**config.mk**
```make
export PLATFORM = asap7
export DESIGN_NAME = mmu_weight_loader
export DESIGN_NICKNAME = d
export VERILOG_FILES = /design/src/rtl/mmu_weight_loader.sv
export SDC_FILE = /design/constraint.sdc
export NUM_CORES = 1
export LEC_CHECK = 0
export BUFFER_PORTS_ARGS = -buffer_cell BUFx2_ASAP7_75t_R
export CAP_MARGIN = 20
export CELL_PAD_IN_SITES_DETAIL_PLACEMENT = 1
export CELL_PAD_IN_SITES_GLOBAL_PLACEMENT = 1
export CORE_ASPECT_RATIO = 1.25
export CORE_MARGIN = 1.2
export CORE_UTILIZATION = 51
export CORNER = BC
export CTS_CLUSTER_SIZE = 16
export DETAILED_ROUTE_END_ITERATION = 8
export PLACE_DENSITY = 0.82
export SKIP_CTS_REPAIR_TIMING = 1
export SYNTH_ARGS = -nofsm -noshare
export SYNTH_HDL_FRONTEND = slang
export SYNTH_SLANG_ARGS = --single-unit
```
**constraint.sdc**
```tcl
# times in ps, capacitances in fF
create_clock -name clk -period 290 [get_ports clk]
set_input_delay 29 -clock clk [delete_from_list [all_inputs] [get_ports clk]]
set_output_delay 29 -clock clk [all_outputs]
set_load 5 [all_outputs]
```
**src/rtl/mmu_weight_loader.sv**
```systemverilog
// mmu_weight_loader
// Upstream stage of the 2x2 systolic MMU. Buffers one 2x2 weight tile from the
// weight FIFO, waits for the array to go idle, then replays the tile into the
// column psum inputs with column-1 skewed one cycle behind column 0, strobing
// the per-column capture enables, and finally pulses weights_loaded.
//
// Ports:
//   clk             system clock, rising edge
//   reset           asynchronous active-low reset
//   in_valid        weight beat valid from the weight FIFO
//   in_ready        loader can accept a beat (registered)
//   in_data         beat: [DATA_W-1:0] col-0 weight, [2*DATA_W-1:DATA_W] col-1 weight
//   mmu_busy        compute in progress; a load is held off while high
//   col0_out        weight driven into MMU column 0
//   col1_out        weight driven into MMU column 1
//   en_weight_pass  MMU weight pass-through enable
//   en_capture_col0 MMU column-0 capture strobe
//   en_capture_col1 MMU column-1 capture strobe
//   load_active     high for every LOAD cycle
//   weights_loaded  one-cycle pulse after the final capture
//
// Beat 0 of a tile is the bottom row (W10, W11), beat 1 the top row (W00, W01).
// All outputs are registered: the output logic evaluates the *next* state and
// step so that the registered outputs line up with the state they describe.

module mmu_weight_loader #(
  parameter int DATA_W  = 8,
  parameter int CAP_LAT = 1   // 1..3
) (
  input  logic                clk,
  input  logic                reset,
  input  logic                in_valid,
  output logic                in_ready,
  input  logic [2*DATA_W-1:0] in_data,
  input  logic                mmu_busy,
  output logic [DATA_W-1:0]   col0_out,
  output logic [DATA_W-1:0]   col1_out,
  output logic                en_weight_pass,
  output logic                en_capture_col0,
  output logic                en_capture_col1,
  output logic                load_active,
  output logic                weights_loaded
);

  typedef enum logic [1:0] {S_IDLE, S_ARMED, S_LOAD, S_DONE} state_t;

  localparam int             K_W    = 3;
  localparam logic [K_W-1:0] K_CAP0 = K_W'(1 + CAP_LAT);
  localparam logic [K_W-1:0] K_LAST = K_W'(2 + CAP_LAT);  // also column-1 capture step

  state_t              state_q, state_d;
  logic [K_W-1:0]      k_q, k_d;
  logic                count_q, count_d;   // beats already buffered in IDLE (0 or 1)
  logic [2*DATA_W-1:0] bot_q, top_q;       // bottom row (beat 0), top row (beat 1)

  logic                in_ready_d;
  logic [DATA_W-1:0]   col0_d, col1_d;
  logic                pass_d, cap0_d, cap1_d, loaded_d;

  // Handshake uses the registered in_ready so acceptance is only ever in IDLE.
  logic xfer;
  assign xfer = in_valid && in_ready;

  // State register, step counter, tile buffer and output registers.
  // NOTE: sequential state uses non-blocking assignments so every register
  // samples the pre-edge values of the others, independent of statement order.
  // NOTE: the two-entry tile buffer is reset as well, so a tile interrupted by
  // reset can never leak into a later load.
  always_ff @(posedge clk or negedge reset) begin
    if (!reset) begin
      state_q         <= S_IDLE;
      k_q             <= '0;
      count_q         <= 1'b0;
      bot_q           <= '0;
      top_q           <= '0;
      in_ready        <= 1'b0;
      col0_out        <= '0;
      col1_out        <= '0;
      en_weight_pass  <= 1'b0;
      en_capture_col0 <= 1'b0;
      en_capture_col1 <= 1'b0;
      load_active     <= 1'b0;
      weights_loaded  <= 1'b0;
    end else begin
      state_q <= state_d;
      k_q     <= k_d;
      count_q <= count_d;
      if (state_q == S_IDLE && xfer) begin
        if (!count_q) bot_q <= in_data;
        else          top_q <= in_data;
      end
      in_ready        <= in_ready_d;
      col0_out        <= col0_d;
      col1_out        <= col1_d;
      en_weight_pass  <= pass_d;
      en_capture_col0 <= cap0_d;
      en_capture_col1 <= cap1_d;
      load_active     <= pass_d;
      weights_loaded  <= loaded_d;
    end
  end

  // Next-state logic.
  // NOTE: every variable gets a default at the top of the block, so no path
  // through the case leaves one unassigned and no latch is inferred.
  always_comb begin
    state_d = state_q;
    k_d     = k_q;
    count_d = count_q;
    unique case (state_q)
      S_IDLE: begin
        if (xfer) begin
          if (count_q) state_d = S_ARMED;
          else         count_d = 1'b1;
        end
      end
      S_ARMED: begin
        if (!mmu_busy) begin
          state_d = S_LOAD;
          k_d     = '0;
        end
      end
      S_LOAD: begin
        // mmu_busy is deliberately not looked at once the replay has started.
        if (k_q == K_LAST) state_d = S_DONE;
        else               k_d     = k_q + K_W'(1);
      end
      S_DONE: begin
        state_d = S_IDLE;
        count_d = 1'b0;
        k_d     = '0;
      end
      default: begin
        state_d = S_IDLE;
        count_d = 1'b0;
        k_d     = '0;
      end
    endcase
  end

  // Output logic: values for the cycle that follows the coming edge.
  // Column 1 trails column 0 by one step (W10/W00 on col0 at k=0/1,
  // W11/W01 on col1 at k=1/2); captures are gated by LOAD, so they can
  // only coincide with en_weight_pass.
  always_comb begin
    in_ready_d = (state_d == S_IDLE);
    pass_d     = (state_d == S_LOAD);
    loaded_d   = (state_d == S_DONE);
    col0_d     = '0;
    col1_d     = '0;
    cap0_d     = 1'b0;
    cap1_d     = 1'b0;
    if (state_d == S_LOAD) begin
      case (k_d)
        K_W'(0): col0_d = bot_q[DATA_W-1:0];
        K_W'(1): begin
          col0_d = top_q[DATA_W-1:0];
          col1_d = bot_q[2*DATA_W-1:DATA_W];
        end
        K_W'(2): col1_d = top_q[2*DATA_W-1:DATA_W];
        default: ;
      endcase
      cap0_d = (k_d == K_CAP0);
      cap1_d = (k_d == K_LAST);
    end
  end

endmodule

```
==> results of run 1 <==
-- cells by family after synthesis --
kind of cell,after synthesis
and+or+nand+nor,62
buffers and inverters,55
AOI/OAI and AO/OA,66
other,1
DFF,59
-- metal layers --
layer / vias up / part of all wire / GRT usage
M7: - / 0 / 0
M3: 124 / 0.54 / 0.159
M2: 1417 / 0.34 / 0.148
M5: 0 / 0.037 / 0.0263
M6: 0 / 0 / 0
M4: 32 / 0.081 / 0.0277
M1: 950 / - / -
-- worst max path at each step --
stage	endpoint	startpoint	slack, ps	cells after the start
after CTS	top_q[15]	state_q[0]	77	6
after global routing	top_q[10]	state_q[0]	69	6
after global placement	top_q[0]	state_q[0]	86	6
final	top_q[15]	state_q[0]	74	6
after detailed placement	top_q[4]	state_q[0]	80	6
after floorplan	top_q[1]	state_q[0]	123	6
-- state kept, by name (all words and copies together), names as in the netlist --
name / flops
in_ready: 1
state_q: 2
weights_loaded: 1
count_q: 1
top_q: 16
en_capture_col0: 1
load_active: 1
bot_q: 16
col0_out: 8
en_capture_col1: 1
col1_out: 8
k_q: 3
-- cells in the mapped netlist --
cell type | n | share of area
AND2x2 | 4 | 0.0089
AND3x1 | 1 | 0.0022
AND4x1 | 1 | 0.0026
AND4x2 | 1 | 0.0030
AND5x1 | 1 | 0.0030
AND5x2 | 1 | 0.0074
AO21x1 | 7 | 0.016
AO21x2 | 10 | 0.026
AO221x1 | 1 | 0.0037
AO22x1 | 1 | 0.0033
BUFx12f | 1 | 0.0067
BUFx2 | 3 | 0.0056
BUFx3 | 5 | 0.011
BUFx4f | 1 | 0.0030
BUFx6f | 6 | 0.022
DFFASRHQNx1 | 59 | 0.57
INVx1 | 39 | 0.043
NAND2x1 | 20 | 0.045
NOR2x1 | 25 | 0.056
NOR2x2 | 1 | 0.0037
OA211x2 | 8 | 0.024
OA21x2 | 28 | 0.073
OA221x2 | 1 | 0.0059
OA222x2 | 1 | 0.0045
OA31x2 | 1 | 0.0056
OAI22x1 | 8 | 0.030
OR2x2 | 2 | 0.0045
OR3x1 | 4 | 0.0089
OR5x1 | 1 | 0.0030
TIEHIx1 | 1 | 0.0011
-- cell type report --
| type | count | area [um2] |
|---|---|---|
| Tie cell | 59 | 2.58 |
| Clock buffer | 14 | 1.71 |
| Tap cell | 70 | 2.04 |
| Sequential cell | 59 | 22.4 |
| Fill cell | 565 | 25.3 |
| Inverter | 39 | 1.71 |
| Multi-Input combinational cell | 128 | 13.3 |
| Timing Repair Buffer | 60 | 4.48 |
-- power by group through the flow --
stage                     Sequential, mW  Clock, mW  Combinational [mW]
after floorplan                    0.583          0               0.571
after CTS                          0.589      0.248               0.627
after global placement             0.595          0               0.614
after detailed placement           0.598          0               0.625
final                              0.589      0.246               0.629
after global routing               0.597      0.258               0.658
-- through the flow --
step / util / instances / worst slack (ps) / power, mW
global placement: 0.616 / 399 / 85.5 / 1.21
detailed placement: 0.616 / 399 / 80.2 / 1.22
global route: 0.655 / 429 / 69.0 / 1.51
floorplan: - / 301 / 123 / 1.15
finish: 0.655 / 429 / 74.4 / 1.46
CTS: 0.639 / 413 / 77.0 / 1.46
==> qor.txt, run 1 <==
status: complete, no violations
DRC errors left: 0
Worst Hold End: k_q[1]
worst-path cell chain: BUFx3 > INVx1 > OR5x1 > BUFx6f > NAND2x1 > OA21x2
cell family with most CP delay: simple AND/OR/NAND/NOR gates
hpwl dp: 496 um
synth warn: 1
Initial DRT Pass Iterations: 3
switch share: 0.369
Max FO, Critical Path: 24
WS Path Type: reg -> reg
Critical Path Start Type: flip-flop
vias in the first global route: 2463
H-Tree Depth: 3
M4 Wirelength: 60 um
Tcrit/Tclk final: 0.743
chip width: 10.3 um
maximum vdd drop: 0.00528 V
clk root buf: BUFx2
CTS tree: built
DR vias: 2523
first-pass GRT wire length: 1170 um
Leakage Power: 20.9 nW
Crit path required time: 319 ps
crit path capture type: flip-flop
M3 routed WL: 397 um
Final Critical Period: 216 ps
vias per cell: 5.88
deepest clock path buffer count: 2
WHS Path Cells: 2
gr usage total: 0.0739
fin nets: 376
clk sink count: 59
Worst slew margin: 0.410
crit path buf inv count: 3
grt total ovfl: 0
Layout area overhead: 22.5%
setup TNS: 0 ps
initial drt markers: 55
Cells after Synth: 243
TritonCTS buffer count: 9
Pint: 924 uW
Slew Viols, Final: 0
Clk pin slew, worst setup/hold paths: 21 ps
share of layout cells above drive strength 1: 0.368
FF-to-FF Start: state_q[0]
combinational family with the most area after synthesis: compound AO/OA/AOI/OAI gates
slowest CP cell: OR5x1
clk_skew: 3.63 ps
DRT Wirelength: 737 um
Synth Cell Area: 39.3 um2
die height: 12.2 um
synth unique cells: 30
post-synthesis sequential area ratio: 0.569
Crit path arrival time: 245 ps
synthesized-area fraction occupied by adder cells: 0
row cnt: 35
post-synthesis register bit count: 59
P_sw: 540 uW
slowest stage delay, CP: 59 ps
Worst Min Path Start: mmu_busy
Max Clock Freq: 4.64 GHz
Avg Cell Area, Syn: 0.162 um2
worst skew pair latency: 43 ps
R2R Setup Slk: 74 ps
Sequential Power Share: 0.402
clock network fraction of total power: 0.168
core area: 73.5 um2
Fin Hold WS: 6.63 ps
commonest non-fill, non-tap cell in the layout: BUFx2
Post-DP Area: 45.3 um2
Hold Crit Class: in -> reg
Antenna Cells: 0
Initial Utilization: 0.535
XOR/XNOR Fraction of Synth Area: 0
number of port buffers: 41
Final Setup Violations: 0
simple-gate share of the synthesized area: 0.147
Gate power share: 0.430
Compound-Gate Fraction of Synth Area: 0.191
Max Cap Violations: 0
io pins: 42
fin area: 48.2 um2
most frequent cells in the layout: 66 x BUFx2, 59 x DFFASRHQNx1, 59 x TIEHIx1
worst r2r dst: top_q[15]
RSZ-0062 raised after global routing: false
antenna viol nets, final: 0
gpl congestion: 0.526
wl on M2: 250 um
largest net degree at the start of global routing: 60
die area: 125 um2
Slew @ Worst Pin: 189 ps
WL per Instance: 1.72 um
Cell Pwr Density: 30400 nW/um2
worst-case reg-to-reg path depth: 6
Final Hold Fails: 0
Note: power is estimated with default switching activity, not from simulation.
==> run 2, diff against run 1 <==
--- a/config.mk
+++ b/config.mk
@@ -5,17 +5,18 @@
 export SDC_FILE = /design/constraint.sdc
 export NUM_CORES = 1
 export LEC_CHECK = 0
+export ABC_AREA = 1
 export BUFFER_PORTS_ARGS = -buffer_cell BUFx2_ASAP7_75t_R
 export CAP_MARGIN = 20
 export CELL_PAD_IN_SITES_DETAIL_PLACEMENT = 1
 export CELL_PAD_IN_SITES_GLOBAL_PLACEMENT = 1
 export CORE_ASPECT_RATIO = 1.25
 export CORE_MARGIN = 1.2
-export CORE_UTILIZATION = 51
+export CORE_UTILIZATION = 43
 export CORNER = BC
 export CTS_CLUSTER_SIZE = 16
 export DETAILED_ROUTE_END_ITERATION = 8
-export PLACE_DENSITY = 0.82
+export PLACE_DENSITY = 0.74
 export SKIP_CTS_REPAIR_TIMING = 1
 export SYNTH_ARGS = -nofsm -noshare
 export SYNTH_HDL_FRONTEND = slang
==> constraint.sdc (replaced) <==
# times in ps, capacitances in fF
create_clock -name clk -period 175 [get_ports clk]
set_input_delay 17.5 -clock clk [delete_from_list [all_inputs] [get_ports clk]]
set_output_delay 17.5 -clock clk [all_outputs]
set_load 5 [all_outputs]
==> run 2 against run 1 <==
Effect of this change:
- the run now ends with setup timing unresolved
- core utilization down 5.2 points
- critical path depth up 3
- flip-flop and latch count unchanged
- sequential power up 55%
- hold slack worse by 4.6 ps
- critical endpoint is now col1_out[6]
- largest cell class unchanged
==> qor.txt, run 2 <==
status: finished with violations
failing checks: setup timing
Max FO, Critical Path: 8 (-67%)
Crit path arrival time: 227 ps (-17 ps)
M3 routed WL: 432 um (+8.8%)
vias in the first global route: 2693 (+9.3%)
first-pass GRT wire length: 1260 um (+7.3%)
slowest stage delay, CP: 59 ps (about the same)
synth warn: 1 (unchanged)
WL per Instance: 1.55 um (-10%)
Sequential Power Share: 0.307 (-0.095)
WS Path Type: reg -> reg
deepest clock path buffer count: 2 (unchanged)
P_sw: 1.32 mW (+150%)
core area: 94.5 um2 (+29%)
most common cell in the netlist: DFFASRHQNx1
CTS tree: built
most area-hungry cell type in the Yosys netlist: DFFASRHQNx1
top cell type's share of synthesized area: 0.534 (-0.0347)
Synth Cell Area: 41.9 um2 (+6.5%)
slowest CP cell: DFFASRHQNx1
largest cells by area after synthesis: DFFASRHQNx1 53%, NAND3x1 6.5%, NOR2x1 6.5%
Max Cap Violations: 0 (unchanged)
DRC errors left: 0 (unchanged)
hpwl dp: 576 um (+16%)
share of layout cells above drive strength 1: 0.354 (-0.0134)
crit path capture type: flip-flop
io pins: 42 (unchanged)
antenna viol nets, final: 0 (unchanged)
worst-path cell chain: BUFx3 > NAND2x1 > NOR2x1 > AOI21x1 > NAND3x2 > BUFx6f > NOR2x1 > NAND2x1 > OAI21x1
Initial DRT Pass Iterations: 4 (+1)
Clk pin slew, worst setup/hold paths: 14 ps (-7 ps)
fin nets: 463 (+23%)
commonest non-fill, non-tap cell in the layout: BUFx2
Slew @ Worst Pin: 64.5 ps (-124 ps)
Crit path required time: 205 ps (-114 ps)
Worst slew margin: 0.798 (+0.389)
vias per cell: 5.38 (-8.6%)
Avg Cell Area, Syn: 0.153 um2 (-5.6%)
maximum vdd drop: 0.0150 V (+180%)
switch share: 0.445 (+0.0763)
grt total ovfl: 0 (unchanged)
gr usage total: 0.0657 (-0.00826)
post-synthesis register bit count: 59 (unchanged)
number of port buffers: 41 (unchanged)
ys flop type: DFFASRHQNx1
total power: 2.97 mW (+100%)
largest registers: bot_q: 16 flops, top_q: 16 flops
largest net degree at the start of global routing: 28 (-53%)
post-synthesis sequential area ratio: 0.534 (-0.0347)
DR vias: 2828 (+12%)
wl on M2: 295 um (+18%)
ys async rst share: 1.00 (unchanged)
worst skew pair latency: 45 ps (about the same)
Final Critical Period: 197 ps (-18.5 ps)
clock network fraction of total power: 0.109 (-0.059)
Hold Crit Class: in -> async
M4 Wirelength: 56 um (-6.7%)
die area: 151 um2 (+20%)
TritonCTS buffer count: 9 (unchanged)
H-Tree Depth: 3 (unchanged)
clk_skew: 2.31 ps (-1.32 ps)
crit path from: state_q[1]
synth unique cells: 24 (-20%)
most frequent cells in the layout: 76 x BUFx2, 59 x DFFASRHQNx1, 59 x TIEHIx1
Layout area overhead: 36.1%
initial drt markers: 60 (+9.1%)
Gate power share: 0.584 (+0.154)
Setup WS post-layout: -22.0 ps (-96.5 ps)
chip width: 11.2 um (+9.5%)
Cells after Synth: 274 (+13%)
Final Hold Fails: 0 (unchanged)
Final Setup Violations: 52 (+52)
Initial Utilization: 0.443 (-0.0919)
cell family with most CP delay: flip-flops
Leakage Power: 27.0 nW (+29%)
RSZ-0062 raised after global routing: true
gpl congestion: 0.523 (-0.51%)
Place WS: -20.0 ps (-100 ps)
most common library cells after synthesis: 59 x DFFASRHQNx1, 50 x INVx1, 31 x NOR2x1
Critical Path Start Type: flip-flop
die height: 13.4 um (+9.9%)
clk root buf: BUFx4
crit path buf inv count: 2 (-1)
Max Clock Freq: 5.08 GHz (+9.4%)
Slew Viols, Final: 0 (unchanged)
Cell Pwr Density: 52200 nW/um2 (+72%)
DRT Wirelength: 813 um (+10%)
row cnt: 40 (+14%)
Pint: 1.65 mW (+78%)
clk sink count: 59 (unchanged)
Tcrit/Tclk final: 1.13 (+0.383)
FF-to-FF Start: state_q[1]
Antenna Cells: 0 (unchanged)
## run 2: changes by cell type after synthesis, moves of 10 or more
cell,before,now
AO21x2,10,0
OAI21x1,0,10
AO21x1,7,25
OA21x2,28,8
AOI21x1,0,13
NAND3x1,0,17
INVx1,39,50
## run 2: path summary, 6_finish.rpt
kind	to	slack, ps	depth (start not counted)
max	col1_out[6]	-22	9
min	col0_out[7]	2	3
max reg2reg	col1_out[6]	-22	9
min reg2reg	col1_out[3]	38	1
max in group asynchronous	top_q[6]	121	4
min in group clk	bot_q[5]	8	4
## run 2: stage by stage
stage,setup TNS (ps),cell area (um2),std cells,hold slack (ps),utilization
3_3_place_gp,-463,51.9,472,32.3,0.550
3_5_place_dp,-595,51.9,472,33.5,0.550
4_1_cts,-742,53.2,486,-15.0,0.563
6_report,-619,57.0,526,2.01,0.603
5_1_grt,-931,57.0,526,1.87,0.603
2_1_floorplan,-574,44.9,332,0.597,-
## run 2: worst min-delay path: stages
cell and delay [ps]:
BUFx2 10, BUFx2 11, BUFx2 28
## run 2: area by class of cell
type / count / area [um2]
multi-input cells: 149 / 16.6
well taps: 80 / 2.33
tie cells: 59 / 2.58
clock buffers: 14 / 1.28
repair buffers: 107 / 8.82
flip-flops and latches: 59 / 22.4
inverters: 58 / 3.00
fillers: 705 / 37.5
## run 2: cell families (layout without fill, tap and decap cells)
group	count (synthesis)	in the layout	share of synthesized area
AO/OA/AOI/OAI	57	57	0.140
AND/OR/NAND/NOR	91	92	0.240
flip-flops	59	59	0.534
buffers and inverters	66	179	0.0850
other	1	59	0.00104
## run 2: routing by layer
layer / up-vias / share of wire / GRT usage
M7: - / 0 / 0
M1: 1114 / - / -
M2: 1575 / 0.36 / 0.130
M4: 27 / 0.069 / 0.0256
M5: 0 / 0.036 / 0.0267
M6: 0 / 0 / 0
M3: 112 / 0.53 / 0.138
## run 2: power groups by stage
stage                     clock, mW  combinational (mW)  sequential, mW
after CTS                     0.328                1.63           0.912
final                         0.324                1.74           0.911
after global placement            0                1.61           0.919
after floorplan                   0                1.26           0.928
after detailed placement          0                1.63           0.923
after global routing          0.346                1.82           0.921
==> run 3, diff against run 2 <==
--- a/config.mk
+++ b/config.mk
@@ -8,7 +8,7 @@
 export ABC_AREA = 1
 export BUFFER_PORTS_ARGS = -buffer_cell BUFx2_ASAP7_75t_R
 export CAP_MARGIN = 20
-export CELL_PAD_IN_SITES_DETAIL_PLACEMENT = 1
+export CELL_PAD_IN_SITES_DETAIL_PLACEMENT = 0
 export CELL_PAD_IN_SITES_GLOBAL_PLACEMENT = 1
 export CORE_ASPECT_RATIO = 1.25
 export CORE_MARGIN = 1.2
@@ -16,7 +16,7 @@
 export CORNER = BC
 export CTS_CLUSTER_SIZE = 16
 export DETAILED_ROUTE_END_ITERATION = 8
-export PLACE_DENSITY = 0.74
+export PLACE_DENSITY_LB_ADDON = 0.1
 export SKIP_CTS_REPAIR_TIMING = 1
 export SYNTH_ARGS = -nofsm -noshare
 export SYNTH_HDL_FRONTEND = slang
==> run 3 against run 2 <==
Effect of this change:
- the run still ends with setup timing unresolved
- routed wire length is 6.6% lower
- combinational power hardly changed
- critical path depth stayed put
==> qor.txt, run 3 (synthesis results as in run 2) <==
most frequent cells in the layout: 75 x BUFx2, 59 x DFFASRHQNx1, 59 x TIEHIx1
crit path from: k_q[1]
Hold Crit Class: in -> reg
Initial DRT Pass Iterations: 4 (unchanged)
commonest non-fill, non-tap cell in the layout: BUFx2
FF-to-FF Start: k_q[1]
worst skew pair latency: 45 ps (about the same)
Gate power share: 0.566 (-0.018)
Clk pin slew, worst setup/hold paths: 15 ps (about the same)
initial drt markers: 47 (-22%)
largest registers: bot_q: 16 flops, top_q: 16 flops
fin area: 57.8 um2 (+1.5%)
M4 Wirelength: 55 um (-1.8%)
fill count: 563 (-20%)
gr usage total: 0.0632 (-0.00248)
first-pass GRT wire length: 1200 um (-4.7%)
die height: 13.4 um (unchanged)
WL per Instance: 1.43 um (-7.3%)
DRC errors left: 0 (unchanged)
Leakage Power: 28.1 nW (+4.1%)
Sequential Power Share: 0.290 (-0.017)
Cell Pwr Density: 53900 nW/um2 (+3.2%)
Max Cap Violations: 0 (unchanged)
Setup WS post-layout: -14.1 ps (+7.88 ps)
CTS tree: built
clk_skew: 2.65 ps (+0.337 ps)
crit path buf inv count: 2 (unchanged)
io pins: 42 (unchanged)
Tcrit/Tclk final: 1.08 (-0.0451)
vias per cell: 5.29 (-1.7%)
M3 routed WL: 400 um (-7.4%)
slowest stage delay, CP: 53 ps (-7 ps)
wl on M2: 272 um (-7.8%)
DR vias: 2802 (-0.92%)
status: finished with violations
Crit path required time: 206 ps (about the same)
Pint: 1.78 mW (+7.7%)
crit path capture type: flip-flop
Crit path arrival time: 220 ps (-7 ps)
P_sw: 1.34 mW (+1.1%)
RSZ-0062 raised after global routing: true
total power: 3.11 mW (+4.7%)
Crit path top cell by count: NOR2x2
Slew Viols, Final: 0 (unchanged)
grt total ovfl: 0 (unchanged)
Layout area overhead: 38.1%
die area: 151 um2 (unchanged)
dpl cells: 477 (+1.1%)
row cnt: 40 (unchanged)
vias in the first global route: 2657 (-1.3%)
failing checks: setup timing
clock network fraction of total power: 0.144 (+0.035)
R2R Setup Slk: -14 ps (+8 ps)
switch share: 0.430 (-0.0157)
cell family with most CP delay: simple AND/OR/NAND/NOR gates
worst-path cell chain: NOR2x2 > NAND2x1 > BUFx3 > AOI21x1 > NOR2x2 > INVx6 > NOR2x2 > NAND2x1 > OAI21x1
Final Critical Period: 189 ps (-7.88 ps)
H-Tree Depth: 3 (unchanged)
top routing layer in use: M5
Worst Min Path Start: in_data[6]
hpwl dp: 532 um (-7.7%)
Max FO, Critical Path: 4 (-4)
gpl congestion: 0.528 (+1.0%)
antenna viol nets, final: 0 (unchanged)
Slew @ Worst Pin: 56.3 ps (-8.22 ps)
Max Clock Freq: 5.29 GHz (+4.2%)
Final Hold Fails: 0 (unchanged)
deepest clock path buffer count: 2 (unchanged)
Post-DP Area: 52.6 um2 (+1.3%)
fin cells: 530 (+0.76%)
maximum vdd drop: 0.0152 V (+1.1%)
Fin Hold WS: 7.63 ps (+5.62 ps)
Initial Utilization: 0.443 (unchanged)
slowest CP cell: DFFASRHQNx1
Critical Path Start Type: flip-flop
Worst slew margin: 0.824 (+0.0257)
fin nets: 465 (+0.43%)
number of port buffers: 41 (unchanged)
core area: 94.5 um2 (unchanged)
clk sink count: 59 (unchanged)
Antenna Cells: 0 (unchanged)
largest net degree at the start of global routing: 26 (-7.1%)
share of layout cells above drive strength 1: 0.362 (+0.00796)
post-layout util: 0.612 (+0.00880)
TritonCTS buffer count: 9 (unchanged)
chip width: 11.2 um (unchanged)
clk root buf: BUFx4
WS Path Type: reg -> reg
DRT Wirelength: 759 um (-6.6%)
Final Setup Violations: 18 (-65%)
[run 3: final cells by class]
class	count	area, um2	share of cell area
clock buffers	16	1.91	0.0330
inverters	58	2.86	0.0494
multi-input cells	149	16.7	0.288
flip-flops and latches	59	22.4	0.387
well taps	80	2.33	0.0404
tie cells	59	2.58	0.0446
repair buffers	109	9.11	0.158
[run 3: path summary, 6_finish.rpt]
path / endpoint / cells past startpoint
hold / removal: bot_q[6] / 4
setup / recovery: col1_out[7] / 9
hold reg to reg: col1_out[4] / 1
setup reg to reg: col1_out[7] / 9
max in group asynchronous: top_q[12] / 4
min in group asynchronous: top_q[7] / 4
[run 3: through the flow]
step / setup TNS [ps] / setup WS [ps]
after floorplan: -574 / -30.9
after CTS: -229 / -14.1
final: -211 / -14.1
after global routing: -337 / -20.4
after global placement: -107 / -8.72
after detailed placement: -145 / -11.0
[run 3: power groups by stage]
stage	registers (mW)	clock network (mW)	logic, mW
2_1_floorplan	0.928	0	1.26
3_3_place_gp	0.914	0	1.67
3_5_place_dp	0.916	0	1.68
4_1_cts	0.904	0.452	1.69
5_1_grt	0.916	0.468	1.84
6_report	0.904	0.448	1.76
[run 3: worst min-delay path, cell delays in order]
cell and delay (ps):
BUFx2 10, BUFx2 13, AND3x1 12, AO21x1 12
[run 3: routing by layer]
| metal | vias up | global-route usage |
|---|---|---|
| M1 | 1120 | - |
| M2 | 1552 | 0.127 |
| M3 | 99 | 0.130 |
| M4 | 31 | 0.0234 |
| M5 | 0 | 0.0291 |
| M6 | 0 | 0 |
| M7 | - | 0 |
